Note: the PDK is modified. The flow below ran on ASAP7 with modified .lib files, in which the cells' delays, pin capacitances and power were randomly rescaled. The results are therefore not those of the original ASAP7. The other PDK files (.lef, .gds, wire RC) are unchanged.

### config.mk
export PLATFORM = asap7
export DESIGN_NAME = forward_scoreboard_flat
export DESIGN_NICKNAME = d
export VERILOG_FILES = /design/src/rtl/forward_scoreboard_if.sv /design/src/rtl/forward_scoreboard.sv /design/src/flat_wrapper.sv
export SDC_FILE = /design/constraint.sdc
export NUM_CORES = 1
export LEC_CHECK = 0
export BUFFER_PORTS_ARGS = -buffer_cell BUFx4_ASAP7_75t_R
export CORE_MARGIN = 1.5
export CORE_UTILIZATION = 35
export CORNER = TC
export CTS_CLUSTER_SIZE = 25
export DETAILED_ROUTE_END_ITERATION = 10
export PLACE_DENSITY = 0.56
export SETUP_SLACK_MARGIN = 30.0
export SYNTH_ARGS = -nofsm -noshare
export SYNTH_HDL_FRONTEND = slang
export SYNTH_SLANG_ARGS = --single-unit
export TC_NLDM_LIB_FILES = /design/modified/asap7sc7p5t_AO_RVT_TT_nldm_211120.lib /design/modified/asap7sc7p5t_INVBUF_RVT_TT_nldm_220122.lib /design/modified/asap7sc7p5t_OA_RVT_TT_nldm_211120.lib /design/modified/asap7sc7p5t_SIMPLE_RVT_TT_nldm_211120.lib /design/modified/asap7sc7p5t_SEQ_RVT_TT_nldm_220123.lib
### constraint.sdc
# times in ps, capacitances in fF
create_clock -name clk_i -period 660 [get_ports clk_i]
set_clock_uncertainty 20 [all_clocks]
set_input_delay 33 -clock clk_i [delete_from_list [all_inputs] [get_ports clk_i]]
set_output_delay 33 -clock clk_i [all_outputs]
set_load 2 [all_outputs]
### src/rtl/forward_scoreboard_if.sv
// Bundles the EX-stage request fields and the bypass/stall results of the forwarding scoreboard.
// Latency: wires only, so it adds no cycles.
// Backpressure: none here. The stall is carried as a plain result signal.
// Ports:
//   master : the pipeline side. It drives the EX fields and reads the selects, stall and counter.
//   slave  : the scoreboard side.
interface forward_scoreboard_if #(
  parameter int REG_ADDR_W = 5,
  parameter int NUM_SRC    = 2,
  parameter int SEL_W      = 2,
  parameter int CNT_W      = 16
);
  logic                          hold_i;
  logic                          flush_i;
  logic                          ex_valid_i;
  logic                          ex_regwrite_i;
  logic                          ex_memread_i;
  logic [REG_ADDR_W-1:0]         ex_rd_i;
  logic [NUM_SRC*REG_ADDR_W-1:0] src_addr_i;
  logic [NUM_SRC-1:0]            src_used_i;
  logic                          cnt_clr_i;
  logic [NUM_SRC*SEL_W-1:0]      fwd_sel_o;
  logic                          load_use_stall_o;
  logic [CNT_W-1:0]              stall_cnt_o;

  modport master (
    output hold_i, flush_i, ex_valid_i, ex_regwrite_i, ex_memread_i, ex_rd_i,
           src_addr_i, src_used_i, cnt_clr_i,
    input  fwd_sel_o, load_use_stall_o, stall_cnt_o
  );

  modport slave (
    input  hold_i, flush_i, ex_valid_i, ex_regwrite_i, ex_memread_i, ex_rd_i,
           src_addr_i, src_used_i, cnt_clr_i,
    output fwd_sel_o, load_use_stall_o, stall_cnt_o
  );
endinterface

### src/rtl/forward_scoreboard.sv
// Tracks in-flight register writers and produces per-operand ALU bypass selects and the load-use stall.
// Latency: the selects and the stall are combinational from the scoreboard state. The scoreboard advances one entry per edge.
// Backpressure: hold_i freezes all state. A load-use stall or a flush inserts a bubble into entry 0.
// Ports:
//   clk_i, rst_i : clock, and asynchronous active-low reset
//   bus          : slave modport carrying the EX fields, fwd_sel_o, load_use_stall_o and stall_cnt_o
module forward_scoreboard #(
  parameter int REG_ADDR_W = 5,
  parameter int NUM_SRC    = 2,
  parameter int DEPTH      = 3,
  parameter int LOAD_READY = 1,
  parameter int SEL_W      = 2,
  parameter int CNT_W      = 16
) (
  input  logic                clk_i,
  input  logic                rst_i,
  forward_scoreboard_if.slave bus
);

  // Entry k: valid, is-load, destination. Entry 0 is the youngest producer (EX/MEM).
  logic [DEPTH-1:0]      v_q, v_d;
  logic [DEPTH-1:0]      ld_q, ld_d;
  logic [REG_ADDR_W-1:0] rd_q [DEPTH];
  logic [REG_ADDR_W-1:0] rd_d [DEPTH];
  logic [CNT_W-1:0]      cnt_q, cnt_d;

  logic [NUM_SRC-1:0]       hazard;
  logic [NUM_SRC*SEL_W-1:0] fwd_sel;
  logic                     stall;

  // Youngest-match search per operand. The first hit ends the search.
  // A load that is not yet forwardable marks a hazard and leaves the select at 0.
  always_comb begin : match_search
    logic                  found;
    logic [REG_ADDR_W-1:0] addr;
    found   = 1'b0;
    addr    = '0;
    fwd_sel = '0;
    hazard  = '0;
    for (int i = 0; i < NUM_SRC; i++) begin
      found = 1'b0;
      addr  = bus.src_addr_i[i*REG_ADDR_W +: REG_ADDR_W];
      for (int k = 0; k < DEPTH; k++) begin
        // r0 writers stay in the scoreboard for ageing, but they never match.
        if (!found && bus.src_used_i[i] && v_q[k] && (rd_q[k] == addr) && (rd_q[k] != '0)) begin
          found = 1'b1;
          if (ld_q[k] && (k < LOAD_READY)) begin
            hazard[i] = 1'b1;
          end else begin
            fwd_sel[i*SEL_W +: SEL_W] = SEL_W'(k + 1);
          end
        end
      end
    end
  end

  // A flushed or frozen EX instruction must not stall the pipe.
  assign stall = (|hazard) & ~bus.flush_i & ~bus.hold_i;

  always_comb begin
    v_d   = v_q;
    ld_d  = ld_q;
    rd_d  = rd_q;
    cnt_d = cnt_q;
    // The clear also applies under hold. stall is already 0 under hold, so no increment happens then.
    if (bus.cnt_clr_i) begin
      cnt_d = '0;
    end else if (stall && (cnt_q != {CNT_W{1'b1}})) begin
      cnt_d = cnt_q + CNT_W'(1);
    end
    if (!bus.hold_i) begin
      for (int k = DEPTH - 1; k >= 1; k--) begin
        v_d[k]  = v_q[k-1];
        ld_d[k] = ld_q[k-1];
        rd_d[k] = rd_q[k-1];
      end
      v_d[0]  = bus.ex_valid_i & bus.ex_regwrite_i & ~bus.flush_i & ~stall;
      ld_d[0] = bus.ex_memread_i;
      rd_d[0] = bus.ex_rd_i;
    end
  end

  always_ff @(posedge clk_i or negedge rst_i) begin
    if (!rst_i) begin
      v_q   <= '0;
      ld_q  <= '0;
      cnt_q <= '0;
      for (int k = 0; k < DEPTH; k++) begin
        rd_q[k] <= '0;
      end
    end else begin
      v_q   <= v_d;
      ld_q  <= ld_d;
      rd_q  <= rd_d;
      cnt_q <= cnt_d;
    end
  end

  assign bus.fwd_sel_o        = fwd_sel;
  assign bus.load_use_stall_o = stall;
  assign bus.stall_cnt_o      = cnt_q;

endmodule

### src/flat_wrapper.sv
// flat-port wrapper written by rule: the top's interface ports become plain ports
module forward_scoreboard_flat 
#(
  parameter int REG_ADDR_W = 5,
  parameter int NUM_SRC    = 2,
  parameter int DEPTH      = 3,
  parameter int LOAD_READY = 1,
  parameter int SEL_W      = 2,
  parameter int CNT_W      = 16
)
  (clk_i, rst_i, bus_hold_i, bus_flush_i, bus_ex_valid_i, bus_ex_regwrite_i, bus_ex_memread_i, bus_ex_rd_i, bus_src_addr_i, bus_src_used_i, bus_cnt_clr_i, bus_fwd_sel_o, bus_load_use_stall_o, bus_stall_cnt_o);
  forward_scoreboard_if #(.REG_ADDR_W(REG_ADDR_W), .NUM_SRC(NUM_SRC), .SEL_W(SEL_W), .CNT_W(CNT_W)) bus_i ();
  input  logic clk_i;
  input  logic rst_i;
  input wire logic [$bits(bus_i.hold_i)-1:0] bus_hold_i;
  input wire logic [$bits(bus_i.flush_i)-1:0] bus_flush_i;
  input wire logic [$bits(bus_i.ex_valid_i)-1:0] bus_ex_valid_i;
  input wire logic [$bits(bus_i.ex_regwrite_i)-1:0] bus_ex_regwrite_i;
  input wire logic [$bits(bus_i.ex_memread_i)-1:0] bus_ex_memread_i;
  input wire logic [$bits(bus_i.ex_rd_i)-1:0] bus_ex_rd_i;
  input wire logic [$bits(bus_i.src_addr_i)-1:0] bus_src_addr_i;
  input wire logic [$bits(bus_i.src_used_i)-1:0] bus_src_used_i;
  input wire logic [$bits(bus_i.cnt_clr_i)-1:0] bus_cnt_clr_i;
  output wire logic [$bits(bus_i.fwd_sel_o)-1:0] bus_fwd_sel_o;
  output wire logic [$bits(bus_i.load_use_stall_o)-1:0] bus_load_use_stall_o;
  output wire logic [$bits(bus_i.stall_cnt_o)-1:0] bus_stall_cnt_o;
  assign bus_i.hold_i = bus_hold_i;
  assign bus_i.flush_i = bus_flush_i;
  assign bus_i.ex_valid_i = bus_ex_valid_i;
  assign bus_i.ex_regwrite_i = bus_ex_regwrite_i;
  assign bus_i.ex_memread_i = bus_ex_memread_i;
  assign bus_i.ex_rd_i = bus_ex_rd_i;
  assign bus_i.src_addr_i = bus_src_addr_i;
  assign bus_i.src_used_i = bus_src_used_i;
  assign bus_i.cnt_clr_i = bus_cnt_clr_i;
  assign bus_fwd_sel_o = bus_i.fwd_sel_o;
  assign bus_load_use_stall_o = bus_i.load_use_stall_o;
  assign bus_stall_cnt_o = bus_i.stall_cnt_o;
  forward_scoreboard #(.REG_ADDR_W(REG_ADDR_W), .NUM_SRC(NUM_SRC), .DEPTH(DEPTH), .LOAD_READY(LOAD_READY), .SEL_W(SEL_W), .CNT_W(CNT_W)) u_core (.clk_i(clk_i), .rst_i(rst_i), .bus(bus_i));
endmodule
### asap7_excerpts/config.mk
# From asap7/config.mk (excerpt)
# A value set with ?= is a default, which the design's own settings replace.
export DONT_USE_CELLS          = *x1p*_ASAP7* *xp*_ASAP7*
export DONT_USE_CELLS          += SDF* ICG*
export PLACE_DENSITY ?= 0.60
export MIN_ROUTING_LAYER       ?= M2
export MIN_CLK_ROUTING_LAYER   ?= M4
export MAX_ROUTING_LAYER       ?= M7
### asap7_excerpts/tech.lef
# From asap7/lef/asap7_tech_1x_201209.lef (excerpt)
LAYER M2
  TYPE ROUTING ;
  DIRECTION HORIZONTAL ;
  WIDTH 0.018 ;
  PITCH 0.045 0.036 ;
END M2
LAYER M3
  TYPE ROUTING ;
  DIRECTION VERTICAL ;
  PITCH 0.036 ;
  WIDTH 0.018 ;
END M3
LAYER M4
  TYPE ROUTING ;
  DIRECTION HORIZONTAL ;
  PITCH 0.048 ;
  WIDTH 0.024 ;
END M4
LAYER M5
  TYPE ROUTING ;
  DIRECTION VERTICAL ;
  PITCH 0.048 ;
  WIDTH 0.024 ;
END M5
LAYER M6
  TYPE ROUTING ;
  DIRECTION HORIZONTAL ;
  PITCH 0.064 ;
  WIDTH 0.032 ;
END M6
LAYER M7
  TYPE ROUTING ;
  DIRECTION VERTICAL ;
  PITCH 0.064 ;
  WIDTH 0.032 ;
  TYPE ROUTING ;
  DIRECTION VERTICAL ;
END M7
# From asap7/lef/asap7sc7p5t_28_R_1x_220121a.lef (excerpt)
SITE asap7sc7p5t
  CLASS CORE ;
  SIZE 0.054 BY 0.270 ;
END asap7sc7p5t
### asap7_excerpts/setRC.tcl
# From asap7/setRC.tcl (excerpt)
# kohm/um and fF/um, for estimates until the routed wires are extracted.
set_layer_rc -layer M2 -resistance 4.62311E-02 -capacitance 1.84542E-01
set_layer_rc -layer M3 -resistance 3.63251E-02 -capacitance 1.53955E-01
set_layer_rc -layer M4 -resistance 2.03083E-02 -capacitance 1.89434E-01
set_layer_rc -layer M5 -resistance 1.93005E-02 -capacitance 1.71593E-01
set_layer_rc -layer M6 -resistance 1.18619E-02 -capacitance 1.76146E-01
set_layer_rc -layer M7 -resistance 1.25311E-02 -capacitance 1.47030E-01
set_wire_rc -signal -resistance 3.23151E-02 -capacitance 1.73323E-01
set_wire_rc -clock -resistance 5.13971E-02 -capacitance 1.44549E-01
### asap7_excerpts/modified/cells.lib
/* modified .lib: these are not the original PDK's values */
/* An excerpt, not the whole library; the values are the modified ones that the flow read. It holds,
   for a selection of cell families, the type with the most total area after synthesis (run 1). It
   also covers part of the worst setup path after layout (run 1). Delay tables are given for some
   arcs of that path, cut to the rows and columns near its slews and loads. Further tables are
   examples, with their first few index points only. Units and nominal conditions, the same in each
   file, are given once. Everything else is left out. */
/* /design/modified/asap7sc7p5t_AO_RVT_TT_nldm_211120.lib (modified) */
library (asap7sc7p5t_AO_RVT_TT_nldm_211120) {
  delay_model : table_lookup;
  capacitive_load_unit (1,ff);
  leakage_power_unit : "1pW";
  time_unit : "1ps";
  voltage_unit : "1V";
  input_threshold_pct_fall : 50;
  input_threshold_pct_rise : 50;
  nom_voltage : 0.7;
  output_threshold_pct_fall : 50;
  output_threshold_pct_rise : 50;
  slew_lower_threshold_pct_fall : 10;
  slew_lower_threshold_pct_rise : 10;
  slew_upper_threshold_pct_fall : 90;
  slew_upper_threshold_pct_rise : 90;
  lu_table_template (delay_template_7x7_x1) {
    variable_1 : input_net_transition;
    variable_2 : total_output_net_capacitance;
  }
  power_lut_template (power_template_7x7_x1) {
    variable_1 : input_transition_time;
    variable_2 : total_output_net_capacitance;
  }
  cell (AOI21x1_ASAP7_75t_R) {
    area : 0.11664;
    leakage_power () {
      value : 276.771;
    }
    pin (Y) {
      direction : output;
      function : "(!A1 * !B) + (!A2 * !B)";
      max_capacitance : 23.04;
      timing () {
        related_pin : "A1";
        timing_sense : negative_unate;
        timing_type : combinational;
        cell_rise (delay_template_7x7_x1) {
          index_1 ("5, 10, 20");
          index_2 ("0.36, 0.72, 1.44");
          values ( \
            "6.25023, 7.4191, 9.66507", \
            "7.20427, 8.36205, 10.6215", \
            "8.62775, 10.0215, 12.5323" \
          );
        }
      }
      internal_power () {
        related_pin : "B";
        when : "(!A1 * !A2)";
        rise_power (power_template_7x7_x1) {
          index_1 ("5, 10, 20");
          index_2 ("0.36, 0.72, 1.44");
          values ( \
            "0.210535, 0.213811, 0.217809", \
            "0.205767, 0.209841, 0.213527", \
            "0.205549, 0.205499, 0.206778" \
          );
        }
      }
    }
    pin (A1) {
      direction : input;
      capacitance : 0.979018;
      rise_capacitance : 0.96697;
      fall_capacitance : 0.979018;
    }
    pin (A2) {
      direction : input;
      capacitance : 0.847694;
      rise_capacitance : 0.847694;
      fall_capacitance : 0.846969;
    }
    pin (B) {
      direction : input;
      capacitance : 0.998246;
      rise_capacitance : 0.998246;
      fall_capacitance : 0.996512;
    }
  }
}
/* /design/modified/asap7sc7p5t_INVBUF_RVT_TT_nldm_220122.lib (modified) */
library (asap7sc7p5t_INVBUF_RVT_TT_nldm_211120) {
  lu_table_template (delay_template_7x7_x1) {
    variable_1 : input_net_transition;
    variable_2 : total_output_net_capacitance;
  }
  cell (BUFx2_ASAP7_75t_R) {
    area : 0.0729;
    leakage_power () {
      value : 222.374;
    }
    pin (Y) {
      direction : output;
      function : "A";
      max_capacitance : 92.16;
      timing () {
        related_pin : "A";
        timing_sense : positive_unate;
        timing_type : combinational;
        cell_rise (delay_template_7x7_x1) {
          index_1 ("5, 10");
          index_2 ("1.44, 2.88, 5.76");
          values ( \
            "13.5399, 16.1908, 20.9678", \
            "14.9612, 17.5564, 22.4209" \
          );
        }
      }
    }
    pin (A) {
      direction : input;
      capacitance : 0.512908;
      rise_capacitance : 0.512908;
      fall_capacitance : 0.512861;
    }
  }
  cell (INVx1_ASAP7_75t_R) {
    area : 0.04374;
    leakage_power () {
      value : 98.2249;
    }
    pin (Y) {
      direction : output;
      function : "!A";
      max_capacitance : 46.08;
      timing () {
        related_pin : "A";
        timing_sense : negative_unate;
        timing_type : combinational;
        cell_rise (delay_template_7x7_x1) {
          index_1 ("5, 10, 20");
          index_2 ("0.72, 1.44");
          values ( \
            "8.21951, 11.7111", \
            "10.3522, 13.8229", \
            "13.7959, 18.1696" \
          );
        }
      }
    }
    pin (A) {
      direction : input;
      capacitance : 0.768711;
      rise_capacitance : 0.768711;
      fall_capacitance : 0.768362;
    }
  }
}
/* /design/modified/asap7sc7p5t_OA_RVT_TT_nldm_211120.lib (modified) */
library (asap7sc7p5t_OA_RVT_TT_nldm_211120) {
  lu_table_template (delay_template_7x7_x1) {
    variable_1 : input_net_transition;
    variable_2 : total_output_net_capacitance;
  }
  cell (OAI21x1_ASAP7_75t_R) {
    area : 0.11664;
    leakage_power () {
      value : 239.545;
    }
    pin (Y) {
      direction : output;
      function : "(!A1 * !A2) + (!B)";
      max_capacitance : 46.08;
      timing () {
        related_pin : "A1";
        timing_sense : negative_unate;
        timing_type : combinational;
        cell_rise (delay_template_7x7_x1) {
          index_1 ("5, 10");
          index_2 ("0.72, 1.44");
          values ( \
            "7.85202, 10.0179", \
            "9.00494, 11.1925" \
          );
        }
      }
    }
    pin (A1) {
      direction : input;
      capacitance : 0.990036;
      rise_capacitance : 0.990036;
      fall_capacitance : 0.976375;
    }
    pin (A2) {
      direction : input;
      capacitance : 0.847722;
      rise_capacitance : 0.847722;
      fall_capacitance : 0.847656;
    }
    pin (B) {
      direction : input;
      capacitance : 1.11311;
      rise_capacitance : 1.11121;
      fall_capacitance : 1.11311;
    }
  }
}
/* /design/modified/asap7sc7p5t_SIMPLE_RVT_TT_nldm_211120.lib (modified) */
library (asap7sc7p5t_SIMPLE_RVT_TT_nldm_211120) {
  lu_table_template (delay_template_7x7_x1) {
    variable_1 : input_net_transition;
    variable_2 : total_output_net_capacitance;
  }
  power_lut_template (power_template_7x7_x1) {
    variable_1 : input_transition_time;
    variable_2 : total_output_net_capacitance;
  }
  cell (AND2x2_ASAP7_75t_R) {
    area : 0.08748;
    leakage_power () {
      value : 347.504;
    }
    pin (Y) {
      direction : output;
      function : "(A * B)";
      max_capacitance : 92.16;
    }
    pin (A) {
      direction : input;
      capacitance : 0.628324;
      rise_capacitance : 0.628324;
      fall_capacitance : 0.611134;
    }
    pin (B) {
      direction : input;
      capacitance : 0.684219;
      rise_capacitance : 0.683832;
      fall_capacitance : 0.684219;
    }
  }
  cell (AND3x2_ASAP7_75t_R) {
    area : 0.10206;
    pin (Y) {
      direction : output;
      function : "(A * B * C)";
      max_capacitance : 92.16;
      timing () {
        related_pin : "B";
        timing_sense : positive_unate;
        timing_type : combinational;
        cell_rise (delay_template_7x7_x1) {
          index_1 ("5, 10, 20");
          index_2 ("1.44, 2.88");
          values ( \
            "34.88, 40.1577", \
            "36.3244, 41.6131", \
            "39.2259, 44.4921" \
          );
        }
      }
    }
    pin (A) {
      direction : input;
      capacitance : 0.767595;
      rise_capacitance : 0.765916;
      fall_capacitance : 0.767595;
    }
    pin (B) {
      direction : input;
      capacitance : 0.716047;
      rise_capacitance : 0.716047;
      fall_capacitance : 0.70118;
    }
    pin (C) {
      direction : input;
      capacitance : 0.759348;
      rise_capacitance : 0.759348;
      fall_capacitance : 0.743426;
    }
  }
  cell (NAND2x1_ASAP7_75t_R) {
    area : 0.08748;
    leakage_power () {
      value : 148.714;
    }
    pin (Y) {
      direction : output;
      function : "(!A) + (!B)";
      max_capacitance : 46.08;
      timing () {
        related_pin : "A";
        timing_sense : negative_unate;
        timing_type : combinational;
        cell_rise (delay_template_7x7_x1) {
          index_1 ("5, 10");
          index_2 ("0.72, 1.44");
          values ( \
            "9.13185, 11.7403", \
            "10.6414, 13.3355" \
          );
        }
      }
    }
    pin (A) {
      direction : input;
      capacitance : 1.109;
      rise_capacitance : 1.109;
      fall_capacitance : 1.06845;
    }
    pin (B) {
      direction : input;
      capacitance : 1.10917;
      rise_capacitance : 1.1075;
      fall_capacitance : 1.10917;
    }
  }
  cell (NOR2x1_ASAP7_75t_R) {
    area : 0.08748;
    leakage_power () {
      value : 152.637;
    }
    pin (Y) {
      direction : output;
      function : "(!A * !B)";
      max_capacitance : 46.08;
    }
    pin (A) {
      direction : input;
      capacitance : 1.3218;
      rise_capacitance : 1.27214;
      fall_capacitance : 1.3218;
    }
    pin (B) {
      direction : input;
      capacitance : 1.34268;
      rise_capacitance : 1.34268;
      fall_capacitance : 1.33942;
    }
  }
  cell (NOR2x2_ASAP7_75t_R) {
    area : 0.1458;
    pin (Y) {
      direction : output;
      function : "(!A * !B)";
      max_capacitance : 92.16;
      timing () {
        related_pin : "A";
        timing_sense : negative_unate;
        timing_type : combinational;
        cell_rise (delay_template_7x7_x1) {
          index_1 ("20, 40");
          index_2 ("11.52, 23.04, 46.08");
          values ( \
            "43.067, 71.8948, 129.469", \
            "49.8836, 78.7327, 136.468" \
          );
        }
      }
    }
    pin (A) {
      direction : input;
      capacitance : 2.54864;
      rise_capacitance : 2.45868;
      fall_capacitance : 2.54864;
    }
    pin (B) {
      direction : input;
      capacitance : 2.7071;
      rise_capacitance : 2.7071;
      fall_capacitance : 2.69745;
    }
  }
  cell (OR3x1_ASAP7_75t_R) {
    area : 0.08748;
    leakage_power () {
      value : 143.24;
    }
    pin (Y) {
      direction : output;
      function : "(A) + (B) + (C)";
      max_capacitance : 46.08;
    }
    pin (A) {
      direction : input;
      capacitance : 0.597424;
      rise_capacitance : 0.597424;
      fall_capacitance : 0.595306;
    }
    pin (B) {
      direction : input;
      capacitance : 0.558593;
      rise_capacitance : 0.54716;
      fall_capacitance : 0.558593;
    }
    pin (C) {
      direction : input;
      capacitance : 0.558881;
      rise_capacitance : 0.546383;
      fall_capacitance : 0.558881;
    }
  }
  cell (OR5x1_ASAP7_75t_R) {
    area : 0.11664;
    pin (Y) {
      direction : output;
      function : "(A) + (B) + (C) + (D) + (E)";
      max_capacitance : 46.08;
      timing () {
        related_pin : "A";
        timing_sense : positive_unate;
        timing_type : combinational;
        cell_fall (delay_template_7x7_x1) {
          index_1 ("40, 80");
          index_2 ("2.88, 5.76, 11.52, 23.04");
          values ( \
            "59.5072, 72.1496, 93.7391, 133.761", \
            "69.4149, 82.0801, 103.436, 143.623" \
          );
        }
      }
    }
    pin (A) {
      direction : input;
      capacitance : 0.521828;
      rise_capacitance : 0.521828;
      fall_capacitance : 0.52045;
    }
    pin (B) {
      direction : input;
      capacitance : 0.474364;
      rise_capacitance : 0.462738;
      fall_capacitance : 0.474364;
    }
    pin (C) {
      direction : input;
      capacitance : 0.472686;
      rise_capacitance : 0.460727;
      fall_capacitance : 0.472686;
    }
    pin (D) {
      direction : input;
      capacitance : 0.473322;
      rise_capacitance : 0.461611;
      fall_capacitance : 0.473322;
    }
    pin (E) {
      direction : input;
      capacitance : 0.511003;
      rise_capacitance : 0.498444;
      fall_capacitance : 0.511003;
    }
  }
  cell (TIEHIx1_ASAP7_75t_R) {
    area : 0.04374;
    leakage_power () {
      value : 1.94657;
    }
    pin (H) {
      direction : output;
      function : "1";
    }
  }
  cell (XOR2x2_ASAP7_75t_R) {
    area : 0.16038;
    leakage_power () {
      value : 512.091;
    }
    pin (Y) {
      direction : output;
      function : "(A * !B) + (!A * B)";
      max_capacitance : 92.16;
      timing () {
        related_pin : "A";
        timing_sense : positive_unate;
        timing_type : combinational;
        when : "!B";
        cell_rise (delay_template_7x7_x1) {
          index_1 ("5, 10");
          index_2 ("1.44, 2.88");
          values ( \
            "18.1419, 21.2187", \
            "19.0919, 22.1666" \
          );
        }
      }
      internal_power () {
        related_pin : "B";
        when : "!A";
        rise_power (power_template_7x7_x1) {
          index_1 ("5, 10, 20");
          index_2 ("1.44, 2.88, 5.76");
          values ( \
            "0.154486, 0.159317, 0.165493", \
            "0.1523, 0.157398, 0.16366", \
            "0.150125, 0.154665, 0.158301" \
          );
        }
      }
    }
    pin (A) {
      direction : input;
      capacitance : 1.08659;
      rise_capacitance : 0.990193;
      fall_capacitance : 1.08659;
    }
    pin (B) {
      direction : input;
      capacitance : 1.147;
      rise_capacitance : 1.147;
      fall_capacitance : 1.13792;
    }
  }
}
/* /design/modified/asap7sc7p5t_SEQ_RVT_TT_nldm_220123.lib (modified) */
library (asap7sc7p5t_SEQ_RVT_TT_nldm_220123) {
  lu_table_template (delay_template_7x7) {
    variable_1 : input_net_transition;
    variable_2 : total_output_net_capacitance;
  }
  power_lut_template (passive_power_template_7x1) {
    variable_1 : input_transition_time;
  }
  cell (DFFASRHQNx1_ASAP7_75t_R) {
    area : 0.37908;
    leakage_power () {
      value : 657.905;
    }
    pin (QN) {
      direction : output;
      function : "IQN";
      max_capacitance : 46.08;
      timing () {
        related_pin : "CLK";
        timing_sense : non_unate;
        timing_type : rising_edge;
        cell_fall (delay_template_7x7) {
          index_1 ("20, 40, 80");
          index_2 ("2.88, 5.76, 11.52");
          values ( \
            "92.5519, 109.744, 137.42", \
            "99.8066, 117.004, 144.699", \
            "110.329, 127.531, 155.231" \
          );
        }
      }
    }
    pin (CLK) {
      direction : input;
      capacitance : 0.449012;
      rise_capacitance : 0.449012;
      fall_capacitance : 0.447263;
      internal_power () {
        when : "(!D * !RESETN * !SETN * !QN)";
        rise_power (passive_power_template_7x1) {
          index_1 ("5, 10");
          values ( \
            "0.250993, 0.248262" \
          );
        }
      }
    }
    pin (D) {
      direction : input;
      capacitance : 0.544829;
      rise_capacitance : 0.544829;
      fall_capacitance : 0.541992;
    }
    pin (RESETN) {
      direction : input;
      capacitance : 0.717596;
      rise_capacitance : 0.717596;
      fall_capacitance : 0.715204;
    }
    pin (SETN) {
      direction : input;
      capacitance : 1.04707;
      rise_capacitance : 1.04492;
      fall_capacitance : 1.04707;
    }
    ff (IQN,IQNN) {
      clear : "!SETN";
      clocked_on : "CLK";
      next_state : "!D";
      preset : "!RESETN";
    }
  }
}
The following results are with the modified .lib, not the original.
== Cells and area after synthesis (run 1), for the excerpt's cell types ==
Instances and area
  DFFASRHQNx1: count 35, area of all instances 13.268 sq um
  XOR2x2: count 20, area of all instances 3.208 sq um
  AOI21x1: count 13, area of all instances 1.516 sq um
  INVx1: count 32, area of all instances 1.400 sq um
  AND2x2: count 15, area of all instances 1.312 sq um
  BUFx2: count 17, area of all instances 1.239 sq um
  OR3x1: count 14, area of all instances 1.225 sq um
  OAI21x1: count 9, area of all instances 1.050 sq um
  NOR2x1: count 11, area of all instances 0.962 sq um
  NAND2x1: count 10, area of all instances 0.875 sq um
  OR5x1: count 3, area of all instances 0.350 sq um
  AND3x2: count 3, area of all instances 0.306 sq um
  NOR2x2: count 2, area of all instances 0.292 sq um
  TIEHIx1: count 1, area of all instances 0.044 sq um
  other types (22): count 77, area of all instances 9.200 sq um
  all cells: count 262, area of all instances 36.246 sq um

== Cell delays on the worst setup path of the routed design (run 1) ==
Loads are pin plus wire capacitance. Wire resistance can move a delay away from a plain table lookup.
Start of the path
  path kind: reg-to-reg
  launch clock arrival: 40.4 ps
Arcs
  DFFASRHQNx1: timing arc CLK->QN, edges rise->fall, wire delay to the input 0.0 ps, input slew 28.4 ps, fanout 6, load 4.99 fF, arc delay 108.0 ps, arrival at the output 148.4 ps
  OR5x1: timing arc A->Y, edges fall->fall, wire delay to the input 0.3 ps, input slew 69.2 ps, fanout 9, load 6.07 fF, arc delay 80.1 ps, arrival at the output 228.7 ps
  OR4x2: timing arc D->Y, edges fall->fall, wire delay to the input 1.3 ps, input slew 57.7 ps, fanout 5, load 5.04 fF, arc delay 67.5 ps, arrival at the output 297.5 ps
  NOR2x2: timing arc A->Y, edges fall->rise, wire delay to the input 0.4 ps, input slew 33.3 ps, fanout 17, load 15.05 fF, arc delay 54.9 ps, arrival at the output 352.8 ps
  OR4x2: timing arc D->Y, edges rise->rise, wire delay to the input 0.3 ps, input slew 96.1 ps, fanout 3, load 2.08 fF, arc delay 40.8 ps, arrival at the output 393.9 ps
  OR3x1: timing arc C->Y, edges rise->rise, wire delay to the input 0.1 ps, input slew 15.9 ps, fanout 1, load 0.79 fF, arc delay 19.1 ps, arrival at the output 413.0 ps
  AND3x2: timing arc B->Y, edges rise->rise, wire delay to the input 0.1 ps, input slew 12.8 ps, fanout 1, load 0.62 fF, arc delay 34.1 ps, arrival at the output 447.2 ps
End of the path
  arrival: 447.3 ps
  data required time: 658.8 ps
  slack: 211.5 ps

The following results are with the modified .lib, not the original.
==> impl_metrics.ini, run 1 <==
[status]
status = complete, but fails checks
failed_checks = negative hold slack

[global_route]
grt_overflow = 0
grt_pass1_vias = 2432
grt_pass1_wl_mm = 1.224
grt_max_degree = 36
grtUsageTotal_pct = 5.376

[place]
dp_hpwl_um = 578.9
numPortBuffers = 45
place_congestion = 0.5389

[min_path]
min_path_type = in2async

[floorplan]
core_area_um2 = 101.4
io_pins = 46
initial_core_util_pct = 35.74
dieArea_um2 = 173.6
dieHeight_um = 13.18
dieWidth_um = 13.18
num_rows = 37

[power_and_ir_drop]
power_frac_clock_pct = 35.0
power_density_nw_per_um2 = 2932
swShare_pct = 32.98
p_leak_nw = 64.98
p_switching_w = 0.00004382
comb_power_share_pct = 26.7
p_int_w = 0.00008897
seq_power_share_pct = 38.4
ir_drop_mv = 1.068

[detailed_routing]
drt_iter0_markers = 66
viasPerCell = 6.307
remaining_drc_errors = 0
ant_nets = 0
routed-via-count = 2674
firstDrtPassIters = 2
wl_per_cell_um = 1.807
drt_wl_total_um = 766

[yosys]
synth-async-reset-ratio_pct = 100.0
synth.distinct_cells = 36
synth.cell_area_um2 = 36.25
synthAdderAreaFrac_pct = 0
yosys_warnings = 1
yosys.area_share.simple_pct = 25.62
ys.flop_type = DFFASRHQNx1
synth_seq_cells = 35
seq_area_frac_synth_pct = 36.60
synth_comb_area_leader = simple AND/OR/NAND/NOR gates
synth-compound-area-share_pct = 18.54
syn-instance-count = 262
syn_avg_cell_area_um2 = 0.1383
synth-xor-area-share_pct = 11.06

[worst_setup_path]
crit_path_cell_trace = OR5x1 > OR4x2 > NOR2x2 > OR4x2 > OR3x1 > AND3x2
start_kind = flop
arrival_ps = 447
setup.worst_path.class = reg2reg
cp_max_fo = 17
slowest_delay_ps = 108
end_kind = flop
crit_path_top_delay_cell = DFFASRHQNx1
worstPathRequired_ps = 659
cpMostUsedCell = OR4x2

[final_layout]
nFillCells = 559
drive_above_1_share_pct = 42.00
finalNetCount = 374
area_growth_pct = 25.02
antenna_cells = 0
layout_commonest_cell = BUFx4
mostFrequentLayoutCells = 45 x BUFx4, 35 x DFFASRHQNx1, 35 x TIEHIx1
postLayoutCoreUtil_pct = 44.68

[flow_run]
cap_violations = 0

[clock_network]
cts_tree = built
cts.sinks = 35
post_cts_resized = 0
htree_levels = 2
clockBufferDepth = 2
path_clk_slew_ps = 28
root_buffer = BUFx2
cts-buffers-inserted = 5
clock_latency_ps = 42

[timing]
slew_headroom_pct = 57.98
rsz0062_at_grt = no
worstMarginPinSlew_ps = 134.5
min_period_over_period_pct = 67.95
finalHoldViolCount = 4
fmax_ghz = 2.230
setup_tns_ps = 0
fin_crit_ps = 448.5
setup_viol = 0
drv_slew = 0
timing.hold.ws_ps = -7.173
-- final timing paths --
check                           cells past startpoint                    endpoint                       start  slack, ps
worst max-delay path                                6  u_core.bus.stall_cnt_o[14]   u_core.bus.stall_cnt_o[0]        212
worst min-delay path                                3              u_core.rd_q[2]                       rst_i         -7
worst max register to register                      6  u_core.bus.stall_cnt_o[14]   u_core.bus.stall_cnt_o[0]        212
worst min register to register                      1  u_core.bus.stall_cnt_o[15]  u_core.bus.stall_cnt_o[15]         52
max in group asynchronous                           3              u_core.rd_q[9]                       rst_i        581
min in group clk_i                                  4              u_core.ld_q[0]            bus_ex_memread_i          5
-- critical path, delay by kind of cell, from the launching register on --
family           cells  cell delay [ps]
DFF                  1              108
and+or+nand+nor      6              296
-- synthesized netlist by cell type, types with 2 or more instances --
cell type | n | share of area [%]
AND2x2 | 15 | 3.6
AND3x1 | 7 | 1.7
AND3x2 | 3 | 0.84
AND4x1 | 4 | 1.1
AND5x1 | 3 | 0.97
AO21x1 | 12 | 2.9
AO221x1 | 2 | 0.80
AO31x2 | 3 | 1.9
AOI21x1 | 13 | 4.2
BUFx2 | 17 | 3.4
DFFASRHQNx1 | 35 | 37
INVx1 | 32 | 3.9
NAND2x1 | 10 | 2.4
NOR2x1 | 11 | 2.7
NOR2x2 | 2 | 0.80
NOR3x1 | 4 | 1.8
OA211x2 | 3 | 0.97
OA21x2 | 10 | 2.8
OAI21x1 | 9 | 2.9
OR3x1 | 14 | 3.4
OR4x1 | 7 | 2.0
OR4x2 | 6 | 1.9
OR5x1 | 3 | 0.97
OR5x2 | 2 | 0.72
XNOR2x2 | 5 | 2.2
XOR2x2 | 20 | 8.8
-- metal layers --
layer  part of all wire [%]  vias to the layer above  track usage, %  wire length, um
M1                        -                     1031               -                -
M2                       46                     1499           13.63              356
M3                       44                      114           9.555              336
M4                      5.5                       30           1.366               42
M5                      3.9                        0           1.842               30
M6                        0                        0               0                0
M7                        0                        -               0                0
-- registers in the layout, indices dropped and copies added (netlist names) --
register	cells
u_core.ld_q	1
u_core.v_q	3
u_core.bus.stall_cnt_o	16
u_core.rd_q	15
-- final cells by class --
type                       count  area [um^2]  share of cell area (%)
sequential                    35        13.27                   29.28
inverter                      33        1.473                   3.250
multi-input combinational    174        20.02                   44.18
clock buffer                   7       0.7582                   1.673
tap                           74        2.158                   4.762
timing repair buffer          65        6.051                   13.35
tie                           35        1.531                   3.378
clock inverter                 1      0.05832                  0.1287
-- stage by stage --
step / setup WS [ps] / instances / cell area (um^2) / total power [W]
final: 211.5 / 424 / 45.31 / 0.0001329
after global routing: 202.2 / 424 / 45.31 / 0.0001377
after CTS: 214.4 / 424 / 45.31 / 0.0001340
after detailed placement: 214.8 / 396 / 43.04 / 0.00008540
after global placement: 219.3 / 396 / 43.04 / 0.00008526
after floorplan: 274.8 / 296 / 37.73 / 0.00007693
-- logic make-up after synthesis --
group	after synthesis
XOR/XNOR	25
other	1
AND/OR/NAND/NOR	93
flip-flops	35
AO/OA/AOI/OAI	56
buffers and inverters	52
-- power by group through the flow --
stage,Sequential (W),Clock [W],Combinational [W]
floorplan,0.0000491,0,0.0000278
global placement,0.0000523,0,0.0000330
detailed placement,0.0000522,0,0.0000332
CTS,0.0000509,0.0000475,0.0000356
global route,0.0000515,0.0000488,0.0000374
finish,0.0000510,0.0000465,0.0000354
-- repair_timing --
action,in CTS,in global routing
setup buffers,0,0
endpoints found under the setup margin,0,0
endpoints found under the hold margin,51,0
hold buffers,20,0
No activity file was read; power rests on OpenSTA's default activity.
==> run 2, diff against run 1 <==
- PLACE_DENSITY: 0.56 -> 0.58
- clock period: 660 -> 380 ps (I/O delays scaled with it)
The following results are with the modified .lib, not the original.
==> run 2 against run 1 <==
The run now ends clean; clock power rose by 72%; die area did not move; register-to-register slack got worse by 180 ps; cell count rose by 16%; critical path depth did not move; core utilization rose by 6.5 points; flip-flop and latch count did not move; design area rose by 15%; sequential share of layout area fell by 3.7 points; fmax rose by 27%; sequential power rose by 59%; critical path type unchanged; critical endpoint is now u_core.bus.stall_cnt_o[1].
==> impl_metrics.ini, run 2 (same netlist as run 1, synthesis figures left out) <==
[place]
dpl_cell_area_um2 = 44.96
dp_hpwl_um = 632.5
numPortBuffers = 45
place_congestion = 0.5556
place_ws_ps = 17.28

[worst_setup_path]
worstPathRequired_ps = 381
end_kind = flop
r2r_cells = 6
arrival_ps = 354
cp_max_fo = 4
r2r_end = u_core.bus.stall_cnt_o[1]
r2r_setup_slack_ps = 27
setup.worst_path.class = reg2reg
start_kind = flop
timing.rr.start = u_core.bus.stall_cnt_o[0]

[detailed_routing]
remaining_drc_errors = 0
m4_length_um = 59
viasPerCell = 6.041
drt_iter0_markers = 71
wl_per_cell_um = 1.755
firstDrtPassIters = 2
ant_nets = 0
drt_wl_total_um = 865
routed-via-count = 2978
drt-m2-wl_um = 355
wl_m3_um = 415

[final_layout]
drive_above_1_share_pct = 52.27
area.sequential_um2 = 13.27
fin_area_um2 = 51.89
layout_commonest_cell = BUFx3
antenna_cells = 0
multi_input_area_um2 = 20.31
finalNetCount = 443
postLayoutCoreUtil_pct = 51.16
largest_register_ff_count = 16
nFillCells = 583
area_growth_pct = 43.16
mostFrequentLayoutCells = 52 x BUFx3, 40 x BUFx4, 38 x BUFx2

[clock_network]
clock_latency_ps = 41
clockBufferDepth = 2
cts-buffers-inserted = 5
cts.sinks = 35
root_buffer = BUFx2
cts_tree = built
htree_levels = 2
path_clk_slew_ps = 30

[floorplan]
num_rows = 37
dieArea_um2 = 173.6
dieWidth_um = 13.18
core_area_um2 = 101.4
initial_core_util_pct = 35.74
io_pins = 46
dieHeight_um = 13.18

[global_route]
grt_overflow = 0
grt_pass1_wl_mm = 1.347
grtUsageTotal_pct = 5.887
grt_max_degree = 36
grt_pass1_vias = 2809

[flow_run]
cap_violations = 0

[timing]
setup_slack_ps = 27.03
finalHoldViolCount = 0
fmax_ghz = 2.833
setup_viol = 0
slew_headroom_pct = 60.28
drv_slew = 0
fin_crit_ps = 353.0
worstMarginPinSlew_ps = 127.1
rsz0062_at_grt = yes
min_period_over_period_pct = 92.89

[power_and_ir_drop]
swShare_pct = 32.96
ir_drop_mv = 1.685
power_frac_clock_pct = 32.0
p_total_w = 0.0002503
p_int_w = 0.0001677
p_switching_w = 0.00008250
comb_power_share_pct = 35.5
p_leak_nw = 84.46
power_density_nw_per_um2 = 4824
seq_power_share_pct = 32.5

[status]
status = finished, final reports clean

[min_path]
whs_endpoint = u_core.rd_q[12]
min_from = bus_ex_rd_i[2]
hold_depth = 5
min_path_type = in2reg
-- run 2: changes by cell type in the layout (fill, tap and decap cells not counted), sizes merged --
cell  change
BUF      +68
INV       +1
-- run 2: repair_timing --
item | 4_1_cts | 5_1_grt
setup buffers | 17 | 17
resized for setup | 5 | 15
hold buffers | 31 | 1
endpoints found under the hold margin | 56 | 2
cloned | 0 | 1
pin swaps | 7 | 31
endpoints found under the setup margin | 20 | 17
-- run 2: final cells by class --
cell class                 count  share of cell area [%]
multi-input combinational    174                   39.14
sequential                    35                   25.57
timing repair buffer         134                   23.80
tap                           74                   4.158
tie                           35                   2.950
inverter                      33                   2.838
clock buffer                   6                   1.321
clock inverter                 2                  0.2248
-- run 2: critical path, cell delays in order (launching register included) --
cell,delay [ps]
DFFASRHQNx1,84
OR5x1,60
OR4x2,61
BUFx3,20
OR2x4,36
AND3x1,30
NOR3x1,19
-- run 2: power groups by stage --
stage                     Combinational, W  Clock (W)  Sequential, W
after detailed placement         0.0000669          0      0.0000867
after global routing             0.0000930  0.0000832      0.0000818
after CTS                        0.0000854  0.0000805      0.0000813
after floorplan                  0.0000482          0      0.0000853
after global placement           0.0000667          0      0.0000866
final                            0.0000890  0.0000800      0.0000813
-- run 2: metal layers --
layer  track usage (%)  share of wire [%]
M6                   0                  0
M4               1.523                6.8
M2               13.59                 41
M3               11.54                 48
M5               2.049                3.9
M7                   0                  0
-- run 2: worst max path at each step --
stage               slack [ps]                          to  cells past startpoint                      start
floorplan                   -5  u_core.bus.stall_cnt_o[14]                      7  u_core.bus.stall_cnt_o[0]
global placement            22   u_core.bus.stall_cnt_o[7]                      7  u_core.bus.stall_cnt_o[2]
detailed placement          17   u_core.bus.stall_cnt_o[7]                      7  u_core.bus.stall_cnt_o[2]
CTS                         26            bus_fwd_sel_o[0]                      7            u_core.rd_q[12]
global route                18            bus_fwd_sel_o[0]                      8            u_core.rd_q[13]
finish                      27   u_core.bus.stall_cnt_o[1]                      6  u_core.bus.stall_cnt_o[0]
-- run 2: per-stage QoR --
step	setup TNS [ps]	hold slack, ps	std cells
after floorplan	-11.88	-28.09	296
after global placement	0	1.244	418
after detailed placement	0	2.215	418
after CTS	0	0.06627	474
after global routing	0	1.206	493
final	0	2.751	493
==> run 3, diff against run 2 <==
- PLACE_DENSITY: 0.58 -> unset
- RECOVER_POWER: unset -> 50
- SETUP_SLACK_MARGIN: 30.0 -> unset
The following results are with the modified .lib, not the original.
==> run 3 against run 2 <==
Flip-flop and latch count unchanged; worst hold slack improved by 0.27 ps; critical path type unchanged; wire length decreased by 6.7%; via count decreased by 4.7%; first-iteration DRC count decreased by 30%; largest power group is now registers; combinational power decreased by 14%; largest cell class unchanged.
==> impl_metrics.ini, run 3 (same netlist as run 1, synthesis figures left out) <==
[timing]
min_period_over_period_pct = 97.44
timing.hold.ws_ps = 3.018
setup_slack_ps = 9.719
fin_crit_ps = 370.3
fmax_ghz = 2.701
drv_slew = 0
slew_headroom_pct = 59.28
rsz0062_at_grt = no
setup_viol = 0
worstMarginPinSlew_ps = 130.3
finalHoldViolCount = 0

[clock_network]
root_buffer = BUFx2
clock_latency_ps = 43
post_cts_resized = 0
cts-buffers-inserted = 5
path_clk_slew_ps = 27
cts.sinks = 35
clockBufferDepth = 2
cts_tree = built
htree_levels = 2

[detailed_routing]
drt_iter0_markers = 50
drt-m2-wl_um = 340
firstDrtPassIters = 2
wl_m3_um = 379
wl_per_cell_um = 1.724
m4_length_um = 50
drt_wl_total_um = 807
remaining_drc_errors = 0
ant_nets = 0
viasPerCell = 6.066
routed-via-count = 2839

[final_layout]
nFillCells = 557
postLayoutCoreUtil_pct = 48.15
drive_above_1_share_pct = 48.48
area_growth_pct = 34.71
mostFrequentLayoutCells = 47 x BUFx2, 45 x BUFx4, 35 x DFFASRHQNx1, 35 x TIEHIx1, 32 x INVx1
finalNetCount = 418
layout_commonest_cell = BUFx2
antenna_cells = 0
largest_register_ff_count = 16

[global_route]
grt_pass1_wl_mm = 1.325
grt_overflow = 0
grt_pass1_vias = 2676
grtUsageTotal_pct = 5.727
grt_max_degree = 36

[floorplan]
core_area_um2 = 101.4
dieArea_um2 = 173.6
dieWidth_um = 13.18
io_pins = 46
num_rows = 37
initial_core_util_pct = 35.74
dieHeight_um = 13.18

[worst_setup_path]
end_kind = flop
cp_max_fo = 16
arrival_ps = 374
slowest_delay_ps = 90
crit_path_top_delay_cell = DFFASRHQNx1
setup.worst_path.class = reg2reg
crit_path_cell_trace = OR5x1 > OR4x2 > NOR2x2 > BUFx3 > OR5x2 > OA21x2 > OA21x2
cpMostUsedCell = OA21x2
start_kind = flop
worstPathRequired_ps = 384

[place]
place_ws_ps = 15.24
dp_hpwl_um = 606.7
numPortBuffers = 45
place_congestion = 0.5501

[power_and_ir_drop]
p_total_w = 0.0002392
ir_drop_mv = 1.508
power_density_nw_per_um2 = 4899
p_leak_nw = 73.95

[flow_run]
cap_violations = 0

[min_path]
min_path_type = in2reg

[status]
status = finished, final reports clean
## run 3: cell count changes in the layout (fill, tap and decap cells not counted), sizes merged
cell / previous run / this run
BUF: 140 / 115
## run 3: repair_timing
action | in CTS | in global routing
setup buffers | 0 | 5
endpoints found under the hold margin | 56 | 5
hold buffers | 32 | 5
setup endpoints to repair | 0 | 2
## run 3: worst max-delay path, delay by kind of cell, from the launching register on
kind / cells / cell delay (ps)
AOI/OAI and AO/OA: 2 / 32
buffers and inverters: 1 / 30
DFF: 1 / 90
and+or+nand+nor: 4 / 179
## run 3: final timing paths
kind	slack [ps]	endpoint	from	depth (start not counted)
max in group asynchronous	292	u_core.bus.stall_cnt_o[15]	rst_i	5
worst min register to register	58	u_core.bus.stall_cnt_o[9]	u_core.bus.stall_cnt_o[9]	2
worst max register to register	10	u_core.bus.stall_cnt_o[7]	u_core.bus.stall_cnt_o[2]	7
min in group asynchronous	5	u_core.rd_q[2]	rst_i	5
worst min-delay path	3	u_core.bus.stall_cnt_o[4]	bus_cnt_clr_i	6
worst max-delay path	10	u_core.bus.stall_cnt_o[7]	u_core.bus.stall_cnt_o[2]	7
## run 3: area by class of cell
class | count | area, um^2 | share of cell area, %
Sequential cell | 35 | 13.27 | 27.17
Tap cell | 74 | 2.158 | 4.419
Clock inverter | 2 | 0.1166 | 0.2389
Timing Repair Buffer | 109 | 9.579 | 19.62
Inverter | 33 | 1.473 | 3.016
Tie cell | 35 | 1.531 | 3.135
Multi-Input combinational cell | 174 | 20.02 | 41.00
Clock buffer | 6 | 0.6853 | 1.403
## run 3: power by group
part	switching (W)	total [W]	internal, W
Clock	0.0000393	0.0000794	0.0000402
Sequential	0.00000634	0.0000832	0.0000769
Combinational	0.0000337	0.0000765	0.0000428
Total	0.0000793	0.000239	0.000160
## run 3: per-layer routing
metal / share of wire [%] / track usage, %
M2: 42 / 13.74
M3: 47 / 10.86
M4: 6.2 / 1.277
M5: 4.6 / 2.118
M6: 0 / 0
M7: 0 / 0
## run 3: through the flow
stage | setup TNS (ps) | instances | instance area, um^2
2_1_floorplan | -12.71 | 296 | 37.73
6_report | 0 | 468 | 48.83
3_5_place_dp | 0 | 418 | 44.96
4_1_cts | 0 | 458 | 48.10
3_3_place_gp | 0 | 418 | 44.96
5_1_grt | 0 | 468 | 48.83
